### src/rtl/fb_pixel_writer.sv
// fb_pixel_writer: reads the rasterizer's pixel FIFO, unpacks each word into
// coordinates and an RGB666 colour, and drops pixels outside H_RES x V_RES.
// In-bounds pixels are written to the framebuffer at y*H_RES + x.
// A clear_req pulse fills every address with CLEAR_COLOR.
//
// Ports:
//   clk, rst_n            clock, synchronous active-low reset
//   empty, rd_en, rd_data pixel FIFO interface; data is valid the cycle after rd_en
//   mem_addr/wdata/we/ack framebuffer write handshake; mem_we is held until acked
//   clear_req, clear_busy clear request pulse, and the busy flag for the sweep
//   pix_count, drop_count pixels written and off-screen pixels dropped since reset
module fb_pixel_writer #(
  parameter int unsigned H_RES       = 640,
  parameter int unsigned V_RES       = 480,
  parameter int unsigned ADDR_W      = 19,
  parameter logic [17:0] CLEAR_COLOR = 18'h00000
) (
  input  logic              clk,
  input  logic              rst_n,
  input  logic              empty,
  output logic              rd_en,
  input  logic [95:0]       rd_data,
  output logic [ADDR_W-1:0] mem_addr,
  output logic [17:0]       mem_wdata,
  output logic              mem_we,
  input  logic              mem_ack,
  input  logic              clear_req,
  output logic              clear_busy,
  output logic [31:0]       pix_count,
  output logic [31:0]       drop_count
);

  localparam logic [ADDR_W-1:0] LAST_ADDR = ADDR_W'(H_RES * V_RES - 1);

  typedef enum logic [1:0] {
    S_IDLE,
    S_WAIT,
    S_WRITE,
    S_CLEAR
  } state_e;

  state_e              state_q, state_d;
  logic [ADDR_W-1:0]   addr_q, addr_d;
  logic [17:0]         wdata_q, wdata_d;
  logic                we_q, we_d;
  logic                busy_q, busy_d;
  logic                pend_q, pend_d;
  logic [31:0]         pix_q, pix_d;
  logic [31:0]         drop_q, drop_d;
  logic                rd_en_c;

  // Unpacked fields of the FIFO word.
  logic [8:0]          px_y;
  logic [9:0]          px_x;
  logic [17:0]         px_rgb;
  logic                px_off;
  logic [31:0]         px_lin;

  assign px_y   = rd_data[88:80];
  assign px_x   = rd_data[73:64];
  assign px_rgb = {rd_data[55:50], rd_data[47:42], rd_data[39:34]};
  assign px_off = (32'(px_x) >= H_RES) || (32'(px_y) >= V_RES);
  assign px_lin = 32'(px_y) * H_RES + 32'(px_x);

  logic unused_bits;
  assign unused_bits = ^{rd_data[95:89], rd_data[79:74], rd_data[63:56],
                         rd_data[49:48], rd_data[41:40], rd_data[33:0],
                         px_lin[31:ADDR_W]};

  always_ff @(posedge clk) begin
    if (!rst_n) begin
      state_q <= S_IDLE;
      addr_q  <= '0;
      wdata_q <= '0;
      we_q    <= 1'b0;
      busy_q  <= 1'b0;
      pend_q  <= 1'b0;
      pix_q   <= '0;
      drop_q  <= '0;
    end else begin
      state_q <= state_d;
      addr_q  <= addr_d;
      wdata_q <= wdata_d;
      we_q    <= we_d;
      busy_q  <= busy_d;
      pend_q  <= pend_d;
      pix_q   <= pix_d;
      drop_q  <= drop_d;
    end
  end

  always_comb begin
    state_d = state_q;
    addr_d  = addr_q;
    wdata_d = wdata_q;
    we_d    = we_q;
    busy_d  = busy_q;
    pix_d   = pix_q;
    drop_d  = drop_q;
    rd_en_c = 1'b0;
    // A request is remembered everywhere except during the sweep itself.
    pend_d  = pend_q | (clear_req && (state_q != S_CLEAR));

    case (state_q)
      S_IDLE: begin
        if (pend_q || clear_req) begin
          state_d = S_CLEAR;
          busy_d  = 1'b1;
          pend_d  = 1'b0;
          addr_d  = '0;
          wdata_d = CLEAR_COLOR;
          we_d    = 1'b1;
        end else if (!empty) begin
          rd_en_c = 1'b1;
          state_d = S_WAIT;
        end
      end
      S_WAIT: begin
        if (px_off) begin
          drop_d  = drop_q + 32'd1;
          state_d = S_IDLE;
        end else begin
          addr_d  = px_lin[ADDR_W-1:0];
          wdata_d = px_rgb;
          we_d    = 1'b1;
          state_d = S_WRITE;
        end
      end
      S_WRITE: begin
        if (mem_ack) begin
          we_d    = 1'b0;
          pix_d   = pix_q + 32'd1;
          state_d = S_IDLE;
        end
      end
      S_CLEAR: begin
        if (mem_ack) begin
          if (addr_q == LAST_ADDR) begin
            we_d    = 1'b0;
            busy_d  = 1'b0;
            addr_d  = '0;
            state_d = S_IDLE;
          end else begin
            addr_d = addr_q + 1'b1;
          end
        end
      end
      default: state_d = S_IDLE;
    endcase
  end

  // The pop strobe is combinational so it always reflects this cycle's empty;
  // gating with rst_n keeps a held reset from popping the FIFO.
  assign rd_en      = rd_en_c & rst_n;
  assign mem_addr   = addr_q;
  assign mem_wdata  = wdata_q;
  assign mem_we     = we_q;
  assign clear_busy = busy_q;
  assign pix_count  = pix_q;
  assign drop_count = drop_q;

endmodule

### config.mk
export PLATFORM = asap7
export DESIGN_NAME = fb_pixel_writer
export DESIGN_NICKNAME = d
export VERILOG_FILES = /design/src/rtl/fb_pixel_writer.sv
export SDC_FILE = /design/constraint.sdc
export NUM_CORES = 1
export LEC_CHECK = 0
export BUFFER_PORTS_ARGS = -buffer_cell BUFx2_ASAP7_75t_R
export CORE_MARGIN = 1
export CORE_UTILIZATION = 35
export CORNER = BC
export DETAILED_ROUTE_END_ITERATION = 12
export GPL_TIMING_DRIVEN = 0
export MAX_ROUTING_LAYER = M5
export PLACE_DENSITY = 0.57
export SLEW_MARGIN = 20
export SYNTH_ARGS = -nofsm -noshare
export SYNTH_HDL_FRONTEND = slang
export SYNTH_SLANG_ARGS = --single-unit
### constraint.sdc
# times in ps, capacitances in fF
create_clock -name clk -period 400 [get_ports clk]
set_input_delay 60 -clock clk [delete_from_list [all_inputs] [get_ports clk]]
set_output_delay 60 -clock clk [all_outputs]
set_load 1 [all_outputs]
==> Yosys cells after proc, flatten, opt, wreduce, memory -nomap -nowiden <==
Cells that the tools add are included.
{ "word_totals": {"regBits": 106, "inputBits": 101, "wordCells": 69} }
{ "classes": {"add_sub_neg": 4, "n_mul": 1, "magnitude_cmp": 2, "eq_ne": 11, "n_mux": 27, "bitwise_logic": 2, "n_reduce_logical": 14} }
{ "op_table": {"columns": ["operator", "n"], "rows": [
  ["two-way mux 19 bit", 4],
  ["adder 32 x 1 -> 32 bit (second input constant)", 2],
  ["one-hot mux 19 bit (3 select lines)", 1],
  ["two-way mux 18 bit", 2],
  ["one-hot mux 18 bit (2 select lines)", 1],
  ["adder 19 x 1 -> 19 bit (second input constant)", 1],
  ["adder 19 x 10 -> 19 bit", 1],
  ["== test 19 bit (second input constant)", 1],
  ["multiplier 9 x 3 -> 12 bit (second input constant)", 1],
  ["two-way mux 2 bit", 6],
  ["inequality test 2 bit (second input constant)", 6],
  ["AND reduction 4 bit", 3],
  [">= comparator 10 bit (second input constant)", 1],
  ["two-way mux 1 bit", 10],
  [">= comparator 9 bit (second input constant)", 1],
  ["one-hot mux 2 bit (4 select lines)", 1],
  ["AND reduction 5 bit", 1],
  ["== test 2 bit (second input constant)", 2],
  ["one-hot mux 1 bit (4 select lines)", 1],
  ["AND reduction 2 bit", 2],
  ["nonzero test 2 bit", 2],
  ["inequality test 3 bit (second input constant)", 1],
  ["AND reduction 3 bit", 1],
  ["nonzero test 3 bit", 1],
  ["other kinds (7)", 8]
]} }

==> Logic depth before layout (Yosys ltp) <==
Gate-level depths: netlist of the first run.
{ "logic_depth": {"ltp_word": 5, "depth_mapped": 12} }

==> Worst setup path after synthesis of the first run <==
Ideal clock, no wire load.
{ "synth_timing": {"path_kind": "input port to flip-flop", "from": "in rd_data[86]", "to": "reg drop_q[29] (netlist: drop_count[29])", "setup_ps": 15.0, "arrival_time_ps": 316.2, "required_time_ps": 385.0, "path_slack_ps": 68.8, "path_stages": 10, "path_buffers": 1, "cell_sequence": "BUFx2 -> AND4x1 -> OA211x2 -> NAND2x1 -> OR5x1 -> OR5x1 -> OR2x2 -> OR5x1 -> XNOR2x2 -> AND2x2"} }
{ "synth_between": {"elab_chain_len": 3} }
{ "synth_lines": {"columns": ["element", "line", "text"], "rows": [
  ["from (decl)", "22", "input logic [95:0] rd_data,"],
  [">= comparator 9 bit", "62", "assign px_off = (32'(px_x) >= H_RES) || (32'(px_y) >= V_RES);"],
  ["logical OR 1 bit", "62", null],
  ["AND reduction 2 bit (no line)", null, null],
  ["to (signal assigned)", "88", "drop_q <= drop_d;"],
  ["to (decl)", "49", "logic [31:0] drop_q, drop_d;"]
]} }
No other way between the ends.
A chain may end at the register's enable or synchronous reset.

==> Worst setup path after layout of the first run <==
{ "layout_timing": {"from": "reg addr_q[0] (netlist: mem_addr[0])", "to": "reg addr_q[18] (netlist: mem_addr[18])"} }
{ "layout_between": {"elab_chain_len": 4, "elab_cells_between_ends": 5, "classes_between": "1 x add/sub; 1 x eq/ne; 3 x mux"} }
{ "layout_lines": {"columns": ["element", "line", "text"], "rows": [
  ["from (decl)", "43", "logic [ADDR_W-1:0] addr_q, addr_d;"],
  ["from (signal assigned)", "82", "addr_q <= addr_d;"],
  ["adder 19 x 1 -> 19 bit or == test 19 bit (tied branches)", "144, 138", null],
  ["two-way mux 19 bit *", "138", "if (addr_q == LAST_ADDR) begin"],
  ["two-way mux 19 bit *", "137", "if (mem_ack) begin"],
  ["one-hot mux 19 bit (3 select lines) *", "104", "case (state_q)"]
]} }
Every way passes the cells marked *; elsewhere a longest branch is shown, timed or not. The select of a mux whose other input is x is not followed.

==> impl_metrics.prom, run 1 <==
# TYPE chip_impl_metric gauge
chip_impl_info{name="status",value="completed"} 1
chip_impl_metric{name="postSynth.asyncResetShare",unit="%"} 0
chip_impl_metric{name="cts.htree.levels",unit=""} 3
chip_impl_metric{name="worstMarginPinSlew",unit="ps"} 67.3
chip_impl_metric{name="cts_repair_resize_count",unit=""} 0
chip_impl_info{name="prevailing_post_synth_register_cell",value="DFFHQNx1_ASAP7_75t_R"} 1
chip_impl_metric{name="grt_max_degree",unit=""} 19
chip_impl_metric{name="netlist_area",unit="um^2"} 89.9
chip_impl_metric{name="worst_hold_path.num_cells",unit=""} 2
chip_impl_info{name="clockRootBuffer",value="BUFx4_ASAP7_75t_R"} 1
chip_impl_metric{name="die_y",unit="um"} 18.0
chip_impl_metric{name="final.hold.worst_slack",unit="ps"} 28.0
chip_impl_metric{name="power_per_cell_area",unit="nW/um^2"} 8640
chip_impl_metric{name="coreArea",unit="um^2"} 255
chip_impl_metric{name="clk_pin_slew_worst_paths",unit="ps"} 26
chip_impl_info{name="critical_path_class",value="reg -> reg"} 1
chip_impl_info{name="worst_r2r_endpoint",value="mem_addr[18]$_SDFFE_PN0P_"} 1
chip_impl_metric{name="ff2ff_path_depth",unit=""} 9
chip_impl_metric{name="globalRoute.totalOverflow",unit=""} 0
chip_impl_metric{name="drv_slew",unit=""} 0
chip_impl_info{name="netlist_top_cells_count",value="INVx1_ASAP7_75t_R, DFFHQNx1_ASAP7_75t_R, AND2x2_ASAP7_75t_R, AND3x1_ASAP7_75t_R, OR3x1_ASAP7_75t_R"} 1
chip_impl_metric{name="setup_viol_count_final",unit=""} 0
chip_impl_metric{name="highest_fanout_seen_on_the_critical_path",unit=""} 7
chip_impl_metric{name="hold_viol",unit=""} 0
chip_impl_metric{name="switching_share",unit="%"} 30.5
chip_impl_metric{name="routed-wl-m3",unit="um"} 947
chip_impl_metric{name="clock_latency_of_the_later_clocked_register_in_the_worst_skew_pair",unit="ps"} 53
chip_impl_metric{name="post_route_cells_drive_above_1_share",unit="%"} 40.4
chip_impl_info{name="critical_path.startpoint_type",value="flip-flop"} 1
chip_impl_metric{name="final.setup_skew",unit="ps"} 5.39
chip_impl_metric{name="drt-total-wl",unit="mm"} 2.01
chip_impl_info{name="rr_startpoint",value="mem_addr[0]$_SDFFE_PN0P_"} 1
chip_impl_metric{name="vias_per_cell",unit=""} 6.72
chip_impl_metric{name="combPwrFrac",unit="%"} 24.7
chip_impl_metric{name="drt-pass1-iter-count",unit=""} 4
chip_impl_metric{name="grt_pass1_wl",unit="mm"} 3.13
chip_impl_metric{name="wl_m2",unit="um"} 818
chip_impl_metric{name="initialDrtViolationCount",unit=""} 114
chip_impl_metric{name="fmax",unit="MHz"} 3040
chip_impl_metric{name="slew-limit-headroom",unit="%"} 79.0
chip_impl_metric{name="tritoncts.num_buffers",unit=""} 9
chip_impl_metric{name="detail_route.wl_per_cell",unit="um"} 1.95
chip_impl_metric{name="share_of_synthesized_area_occupied_by_flip_flops_and_latches",unit="%"} 34.4
chip_impl_metric{name="areaGrowthSynthToFinish",unit="%"} 17.2
chip_impl_metric{name="number_of_top_level_pins",unit=""} 205
chip_impl_info{name="synth_top_area_cell",value="DFFHQNx1_ASAP7_75t_R"} 1
chip_impl_info{name="netlist_top_cells_area",value="DFFHQNx1_ASAP7_75t_R, XNOR2x2_ASAP7_75t_R, INVx1_ASAP7_75t_R, AND2x2_ASAP7_75t_R, AND3x1_ASAP7_75t_R"} 1
chip_impl_info{name="grt_setup_unrepaired",value="no"} 1
chip_impl_metric{name="initial_utilization",unit="%"} 35.3
chip_impl_metric{name="grt_use_total",unit="%"} 9.69
chip_impl_metric{name="crit_required",unit="ps"} 453
chip_impl_metric{name="tritoncts_num_sinks",unit=""} 106
chip_impl_info{name="critPathCaptureType",value="flip-flop"} 1
chip_impl_metric{name="cts.path.max_buffers",unit=""} 2
chip_impl_metric{name="numPortBuffers",unit=""} 138
chip_impl_metric{name="flop2flop_setup_slack",unit="ps"} 71
chip_impl_metric{name="power.share.clock",unit="%"} 28.1
chip_impl_metric{name="floorplan.rows",unit=""} 59
chip_impl_metric{name="synthesis.nets",unit=""} 862
chip_impl_info{name="timing.hold.worst.start",value="rst_n"} 1
chip_impl_metric{name="ys_types",unit=""} 38
chip_impl_metric{name="detailroute.wirelength.m4",unit="um"} 159
chip_impl_metric{name="die-area",unit="um^2"} 325
chip_impl_metric{name="detail_route.drc_violations",unit=""} 0
chip_impl_metric{name="ir_worst_vdd",unit="mV"} 2.87
chip_impl_metric{name="yosysWarnings",unit=""} 1
chip_impl_metric{name="postCtsSetupBuffers",unit=""} 0
chip_impl_metric{name="final_min_period_over_clock_period",unit="%"} 82.1
chip_impl_metric{name="postRouteAntennaNets",unit=""} 0
chip_impl_metric{name="antennaDiodeCount",unit=""} 0
chip_impl_metric{name="p_int",unit="W"} 0.000633
chip_impl_metric{name="arrival",unit="ps"} 382
chip_impl_info{name="whs_endpoint",value="drop_count[6]$_SDFFE_PN0P_"} 1
chip_impl_metric{name="total_leakage_power",unit="nW"} 70.1
chip_impl_metric{name="synthesis.area_per_instance",unit="um^2"} 0.119
chip_impl_info{name="synth.most_common_cell",value="INVx1_ASAP7_75t_R"} 1
chip_impl_info{name="clock_tree_from_tritoncts",value="built"} 1
chip_impl_info{name="worst_hold_path_type",value="in -> reg"} 1
chip_impl_metric{name="switchingPower",unit="W"} 0.000278
chip_impl_metric{name="die-width",unit="um"} 18.0
chip_impl_metric{name="nNetsFinal",unit=""} 1011
chip_impl_metric{name="number_of_global_route_vias_before_repair",unit=""} 6485
chip_impl_metric{name="synth_cells",unit=""} 758
chip_impl_metric{name="seq_power_share",unit="%"} 47.3
chip_impl_metric{name="setup_tns",unit="ps"} 0
chip_impl_metric{name="synth_top_area_share",unit="%"} 34.4
chip_impl_metric{name="dpl_wire_length",unit="mm"} 1.59
chip_impl_metric{name="cts.hold.buffers_added",unit=""} 0
chip_impl_metric{name="drv.max_cap_violation_count",unit=""} 0
chip_impl_metric{name="place.gp.congestion",unit=""} 0.574
chip_impl_metric{name="timing.final.crit_period",unit="ps"} 329
chip_impl_metric{name="synth.ff_latch_count",unit=""} 106
chip_impl_metric{name="via_count",unit=""} 6921
## metrics by stage
stage,utilization [%],std cells,instance area (um^2),worst slack (ps),total power (W)
after CTS,41.4,1030,105,74.5,0.000916
after floorplan,-,758,89.9,68.8,0.000625
after detailed placement,40.6,1014,103,46.7,0.000672
final,41.4,1030,105,71.5,0.000911
after global placement,40.6,1014,103,46.3,0.000672
after global routing,41.4,1030,105,66.1,0.000938
## placed cells by master, fill, tap and decap left out, types with 12 or more instances in the layout
cell type and instances:
DFFHQNx1_ASAP7_75t_R 106, NOR2x1_ASAP7_75t_R 12, AND3x1_ASAP7_75t_R 59, XNOR2x2_ASAP7_75t_R 42, OR4x1_ASAP7_75t_R 17, OR5x1_ASAP7_75t_R 14, OA211x2_ASAP7_75t_R 15, AND2x2_ASAP7_75t_R 64
OR2x2_ASAP7_75t_R 16, NAND2x1_ASAP7_75t_R 36, AO32x1_ASAP7_75t_R 20, AO21x1_ASAP7_75t_R 44, INVx1_ASAP7_75t_R 134, OAI21x1_ASAP7_75t_R 22, OR3x1_ASAP7_75t_R 48, OA21x2_ASAP7_75t_R 17
BUFx2_ASAP7_75t_R 172
## state kept, by name (all words and copies together) (netlist names)
register and count:
state_q 2, clear_busy 1, drop_count 32, mem_addr 19, mem_we 1, pend_q 1, mem_wdata 18, pix_count 32
## layer usage
metal	GRT usage, %	up-vias	part of all wire [%]
M7	-	-	0
M6	-	0	0
M5	2.59	0	4.3
M4	2.18	89	7.9
M3	14.6	351	47
M2	17.0	3663	41
M1	-	2818	-
## power by group through the flow
| stage | logic (W) | clock network (W) | registers [W] |
|---|---|---|---|
| after floorplan | 0.000179 | 0 | 0.000445 |
| after global placement | 0.000225 | 0 | 0.000447 |
| after detailed placement | 0.000225 | 0 | 0.000447 |
| after CTS | 0.000226 | 0.000260 | 0.000430 |
| after global routing | 0.000235 | 0.000271 | 0.000431 |
| final | 0.000224 | 0.000256 | 0.000430 |
## worst max-delay path by stage
stage / start / slack [ps] / end / depth (start not counted)
after global placement: rd_data[87] / 46 / drop_count[29]$_SDFFE_PN0P_ / 10
final: mem_addr[0]$_SDFFE_PN0P_ / 71 / mem_addr[18]$_SDFFE_PN0P_ / 9
after global routing: pix_count[2]$_SDFFE_PN0P_ / 66 / pix_count[28]$_SDFFE_PN0P_ / 10
after floorplan: rd_data[86] / 69 / drop_count[29]$_SDFFE_PN0P_ / 10
after detailed placement: rd_data[87] / 47 / drop_count[29]$_SDFFE_PN0P_ / 10
after CTS: mem_addr[0]$_SDFFE_PN0P_ / 74 / mem_addr[18]$_SDFFE_PN0P_ / 9
## layout make-up
cell class              instances  area, um^2
clock buffers                  12        1.50
repair buffers                138        10.1
well taps                     118        3.44
plain buffers                  37        2.74
flip-flops and latches        106        30.9
inverters                     135        5.92
fillers                      1397         149
multi-input cells             480        50.3
clock inverters                 4       0.481
## critical path: stages, from the launching register on
cell and delay (ps):
DFFHQNx1_ASAP7_75t_R 53, OR3x2_ASAP7_75t_R 39, OR5x1_ASAP7_75t_R 43, OR4x2_ASAP7_75t_R 38, OR3x2_ASAP7_75t_R 34, OR4x2_ASAP7_75t_R 39
OR3x1_ASAP7_75t_R 22, AO21x1_ASAP7_75t_R 14, AO32x1_ASAP7_75t_R 20, OA211x2_ASAP7_75t_R 25
## cells by family (layout without fill, tap and decap cells)
logic type               Yosys count  in the layout  synth area share, %
AND/OR/NAND/NOR                  291            291                 29.8
buffers and inverters            172            326                 9.63
AO/OA/AOI/OAI                    134            134                 16.2
flip-flops                       106            106                 34.4
XOR/XNOR                          49             49                 8.79
adder cells (fa/ha/maj)            6              6                 1.12
Power figures use the tool's default switching activity.
==> run 2, diff against run 1 <==
PLACE_DENSITY = 0.59   (was 0.57)
clock period = 271 ps   (was 400 ps; I/O delays follow)
==> run 2 against run 1 <==
Hold slack worse by 19 ps. Highest routed layer unchanged. The run now ends with setup timing unresolved. Critical endpoint unchanged. Wire length is 1.8% higher. Via count rose by 3.7%.
==> impl_metrics.prom, run 2 (same netlist as run 1, synthesis figures left out) <==
# TYPE chip_impl_metric gauge
chip_impl_info{name="clock_tree_from_tritoncts",value="built"} 1
chip_impl_metric{name="cts.htree.levels",unit=""} 3
chip_impl_metric{name="dpl_wire_length",unit="mm"} 1.57
chip_impl_metric{name="cts.path.max_buffers",unit=""} 2
chip_impl_metric{name="initialDrtViolationCount",unit=""} 118
chip_impl_metric{name="wl_m2",unit="um"} 830
chip_impl_metric{name="slew-limit-headroom",unit="%"} 76.3
chip_impl_metric{name="tritoncts.num_buffers",unit=""} 9
chip_impl_metric{name="total_leakage_power",unit="nW"} 78.4
chip_impl_metric{name="die_y",unit="um"} 18.0
chip_impl_metric{name="final.hold.worst_slack",unit="ps"} 8.98
chip_impl_metric{name="drv_slew",unit=""} 0
chip_impl_metric{name="ir_worst_vdd",unit="mV"} 4.29
chip_impl_metric{name="fmax",unit="MHz"} 3480
chip_impl_metric{name="grt_pass1_wl",unit="mm"} 3.18
chip_impl_metric{name="crit_required",unit="ps"} 323
chip_impl_metric{name="drt-total-wl",unit="mm"} 2.05
chip_impl_info{name="violations_in_the_final_reports",value="setup timing"} 1
chip_impl_metric{name="numPortBuffers",unit=""} 138
chip_impl_info{name="worst_hold_path_type",value="in -> reg"} 1
chip_impl_metric{name="antennaDiodeCount",unit=""} 0
chip_impl_info{name="critPathCaptureType",value="flip-flop"} 1
chip_impl_metric{name="nNetsFinal",unit=""} 1052
chip_impl_metric{name="routed-wl-m3",unit="um"} 975
chip_impl_info{name="mostFrequentLayoutCells",value="BUFx2_ASAP7_75t_R, INVx1_ASAP7_75t_R, DFFHQNx1_ASAP7_75t_R"} 1
chip_impl_metric{name="areaGrowthSynthToFinish",unit="%"} 22.8
chip_impl_metric{name="timing.final.crit_period",unit="ps"} 287
chip_impl_metric{name="tritoncts_num_sinks",unit=""} 106
chip_impl_metric{name="place.gp.congestion",unit=""} 0.577
chip_impl_metric{name="die-area",unit="um^2"} 325
chip_impl_metric{name="grt_max_degree",unit=""} 17
chip_impl_metric{name="dp_slack",unit="ps"} -57.5
chip_impl_info{name="most_common_cell_after_layout_fill_and_taps_aside",value="BUFx2_ASAP7_75t_R"} 1
chip_impl_metric{name="detailroute.wirelength.m4",unit="um"} 146
chip_impl_metric{name="p_total",unit="W"} 0.00133
chip_impl_metric{name="arrival",unit="ps"} 339
chip_impl_info{name="route.top_layer_used",value="M5"} 1
chip_impl_info{name="critical_path_class",value="reg -> reg"} 1
chip_impl_metric{name="fin_area",unit="um^2"} 110
chip_impl_metric{name="clk_pin_slew_worst_paths",unit="ps"} 24
chip_impl_metric{name="post_route_cells_drive_above_1_share",unit="%"} 44.3
chip_impl_metric{name="setup_viol_count_final",unit=""} 6
chip_impl_metric{name="final_min_period_over_clock_period",unit="%"} 106
chip_impl_metric{name="initial_utilization",unit="%"} 35.3
chip_impl_metric{name="vias_per_cell",unit=""} 6.71
chip_impl_metric{name="floorplan.rows",unit=""} 59
chip_impl_metric{name="detail_route.wl_per_cell",unit="um"} 1.91
chip_impl_info{name="critical_path.startpoint_type",value="flip-flop"} 1
chip_impl_metric{name="grt_use_total",unit="%"} 9.76
chip_impl_metric{name="detail_route.drc_violations",unit=""} 0
chip_impl_metric{name="drt-pass1-iter-count",unit=""} 4
chip_impl_metric{name="postRouteAntennaNets",unit=""} 0
chip_impl_metric{name="highest_fanout_seen_on_the_critical_path",unit=""} 4
chip_impl_metric{name="drv.max_cap_violation_count",unit=""} 0
chip_impl_metric{name="via_count",unit=""} 7178
chip_impl_metric{name="globalRoute.totalOverflow",unit=""} 0
chip_impl_metric{name="coreArea",unit="um^2"} 255
chip_impl_info{name="grt_setup_unrepaired",value="yes"} 1
chip_impl_metric{name="final.setup_skew",unit="ps"} 4.58
chip_impl_metric{name="power_per_cell_area",unit="nW/um^2"} 12100
chip_impl_metric{name="number_of_top_level_pins",unit=""} 205
chip_impl_info{name="status",value="finished with violations"} 1
chip_impl_metric{name="timing.final.ws_setup",unit="ps"} -16.3
chip_impl_info{name="clockRootBuffer",value="BUFx4_ASAP7_75t_R"} 1
chip_impl_metric{name="number_of_global_route_vias_before_repair",unit=""} 6574
chip_impl_metric{name="die-width",unit="um"} 18.0
chip_impl_metric{name="placedInstanceArea",unit="um^2"} 105
chip_impl_metric{name="worstMarginPinSlew",unit="ps"} 75.7
chip_impl_metric{name="hold_viol",unit=""} 0
chip_impl_metric{name="clock_latency_of_the_later_clocked_register_in_the_worst_skew_pair",unit="ps"} 51
[run 2: cell count changes in the layout (fill, tap and decap cells not counted), moves of 4 or more]
cell	change
BUFx3_ASAP7_75t_R	+40
BUFx2_ASAP7_75t_R	-6
DFFHQNx1_ASAP7_75t_R	-5
DFFHQNx2_ASAP7_75t_R	+5
NAND2x1_ASAP7_75t_R	-5
NAND2x2_ASAP7_75t_R	+5
BUFx12f_ASAP7_75t_R	+4
BUFx6f_ASAP7_75t_R	+4
[run 2: final cells by class]
cell class / count / area, um^2
timing repair buffer: 181 / 13.9
multi-input combinational: 480 / 50.8
clock buffer: 13 / 1.57
inverter: 135 / 5.98
fill: 1397 / 144
clock inverter: 2 / 0.219
sequential: 106 / 31.0
buffer: 35 / 3.54
tap: 118 / 3.44
[run 2: where the power goes]
group / total, W / switching (W) / internal, W / leakage, nW
Sequential: 0.000634 / 0.0000139 / 0.000620 / 17.7
Clock: 0.000352 / 0.000202 / 0.000150 / 1.45
Combinational: 0.000346 / 0.000175 / 0.000171 / 59.3
Total: 0.00133 / 0.000391 / 0.000941 / 78.4
[run 2: timing repair]
item / 4_1_cts / 5_1_grt
gates resized for setup: 6 / 3
setup buffers: 34 / 9
pin swaps: 22 / 18
endpoints found under the setup margin: 20 / 17
hold buffers: 0 / 0
[run 2: final timing paths]
check | start | to | slack, ps | depth (start not counted)
setup / recovery | mem_addr[0]$_SDFFE_PN0P_ | mem_addr[18]$_SDFFE_PN0P_ | -16 | 9
setup reg to reg | mem_addr[0]$_SDFFE_PN0P_ | mem_addr[18]$_SDFFE_PN0P_ | -16 | 9
hold reg to reg | pix_count[13]$_SDFFE_PN0P_ | pix_count[13]$_SDFFE_PN0P_ | 48 | 2
hold / removal | rst_n | drop_count[21]$_SDFFE_PN0P_ | 9 | 2
[run 2: per-layer routing]
metal / track usage [%] / up-vias
M7: - / -
M6: - / 0
M1: - / 2901
M5: 2.47 / 0
M3: 15.1 / 363
M4: 1.76 / 103
M2: 17.3 / 3811
[run 2: critical path, cell delays in order, from the launching register on]
cell                  delay (ps)
DFFHQNx2_ASAP7_75t_R          46
OR3x2_ASAP7_75t_R             27
OR5x1_ASAP7_75t_R             42
OR4x2_ASAP7_75t_R             35
OR3x2_ASAP7_75t_R             26
OR4x2_ASAP7_75t_R             33
OR3x1_ASAP7_75t_R             21
AO21x1_ASAP7_75t_R            14
AO32x1_ASAP7_75t_R            20
OA211x2_ASAP7_75t_R           25
[run 2: stage by stage]
stage          TNS (ps)  utilization (%)  cells
6_report          -50.0             43.4   1070
5_1_grt            -104             43.4   1070
4_1_cts           -41.0             43.1   1063
3_5_place_dp       -798             41.1   1014
3_3_place_gp       -796             41.1   1014
2_1_floorplan      -330                -    758
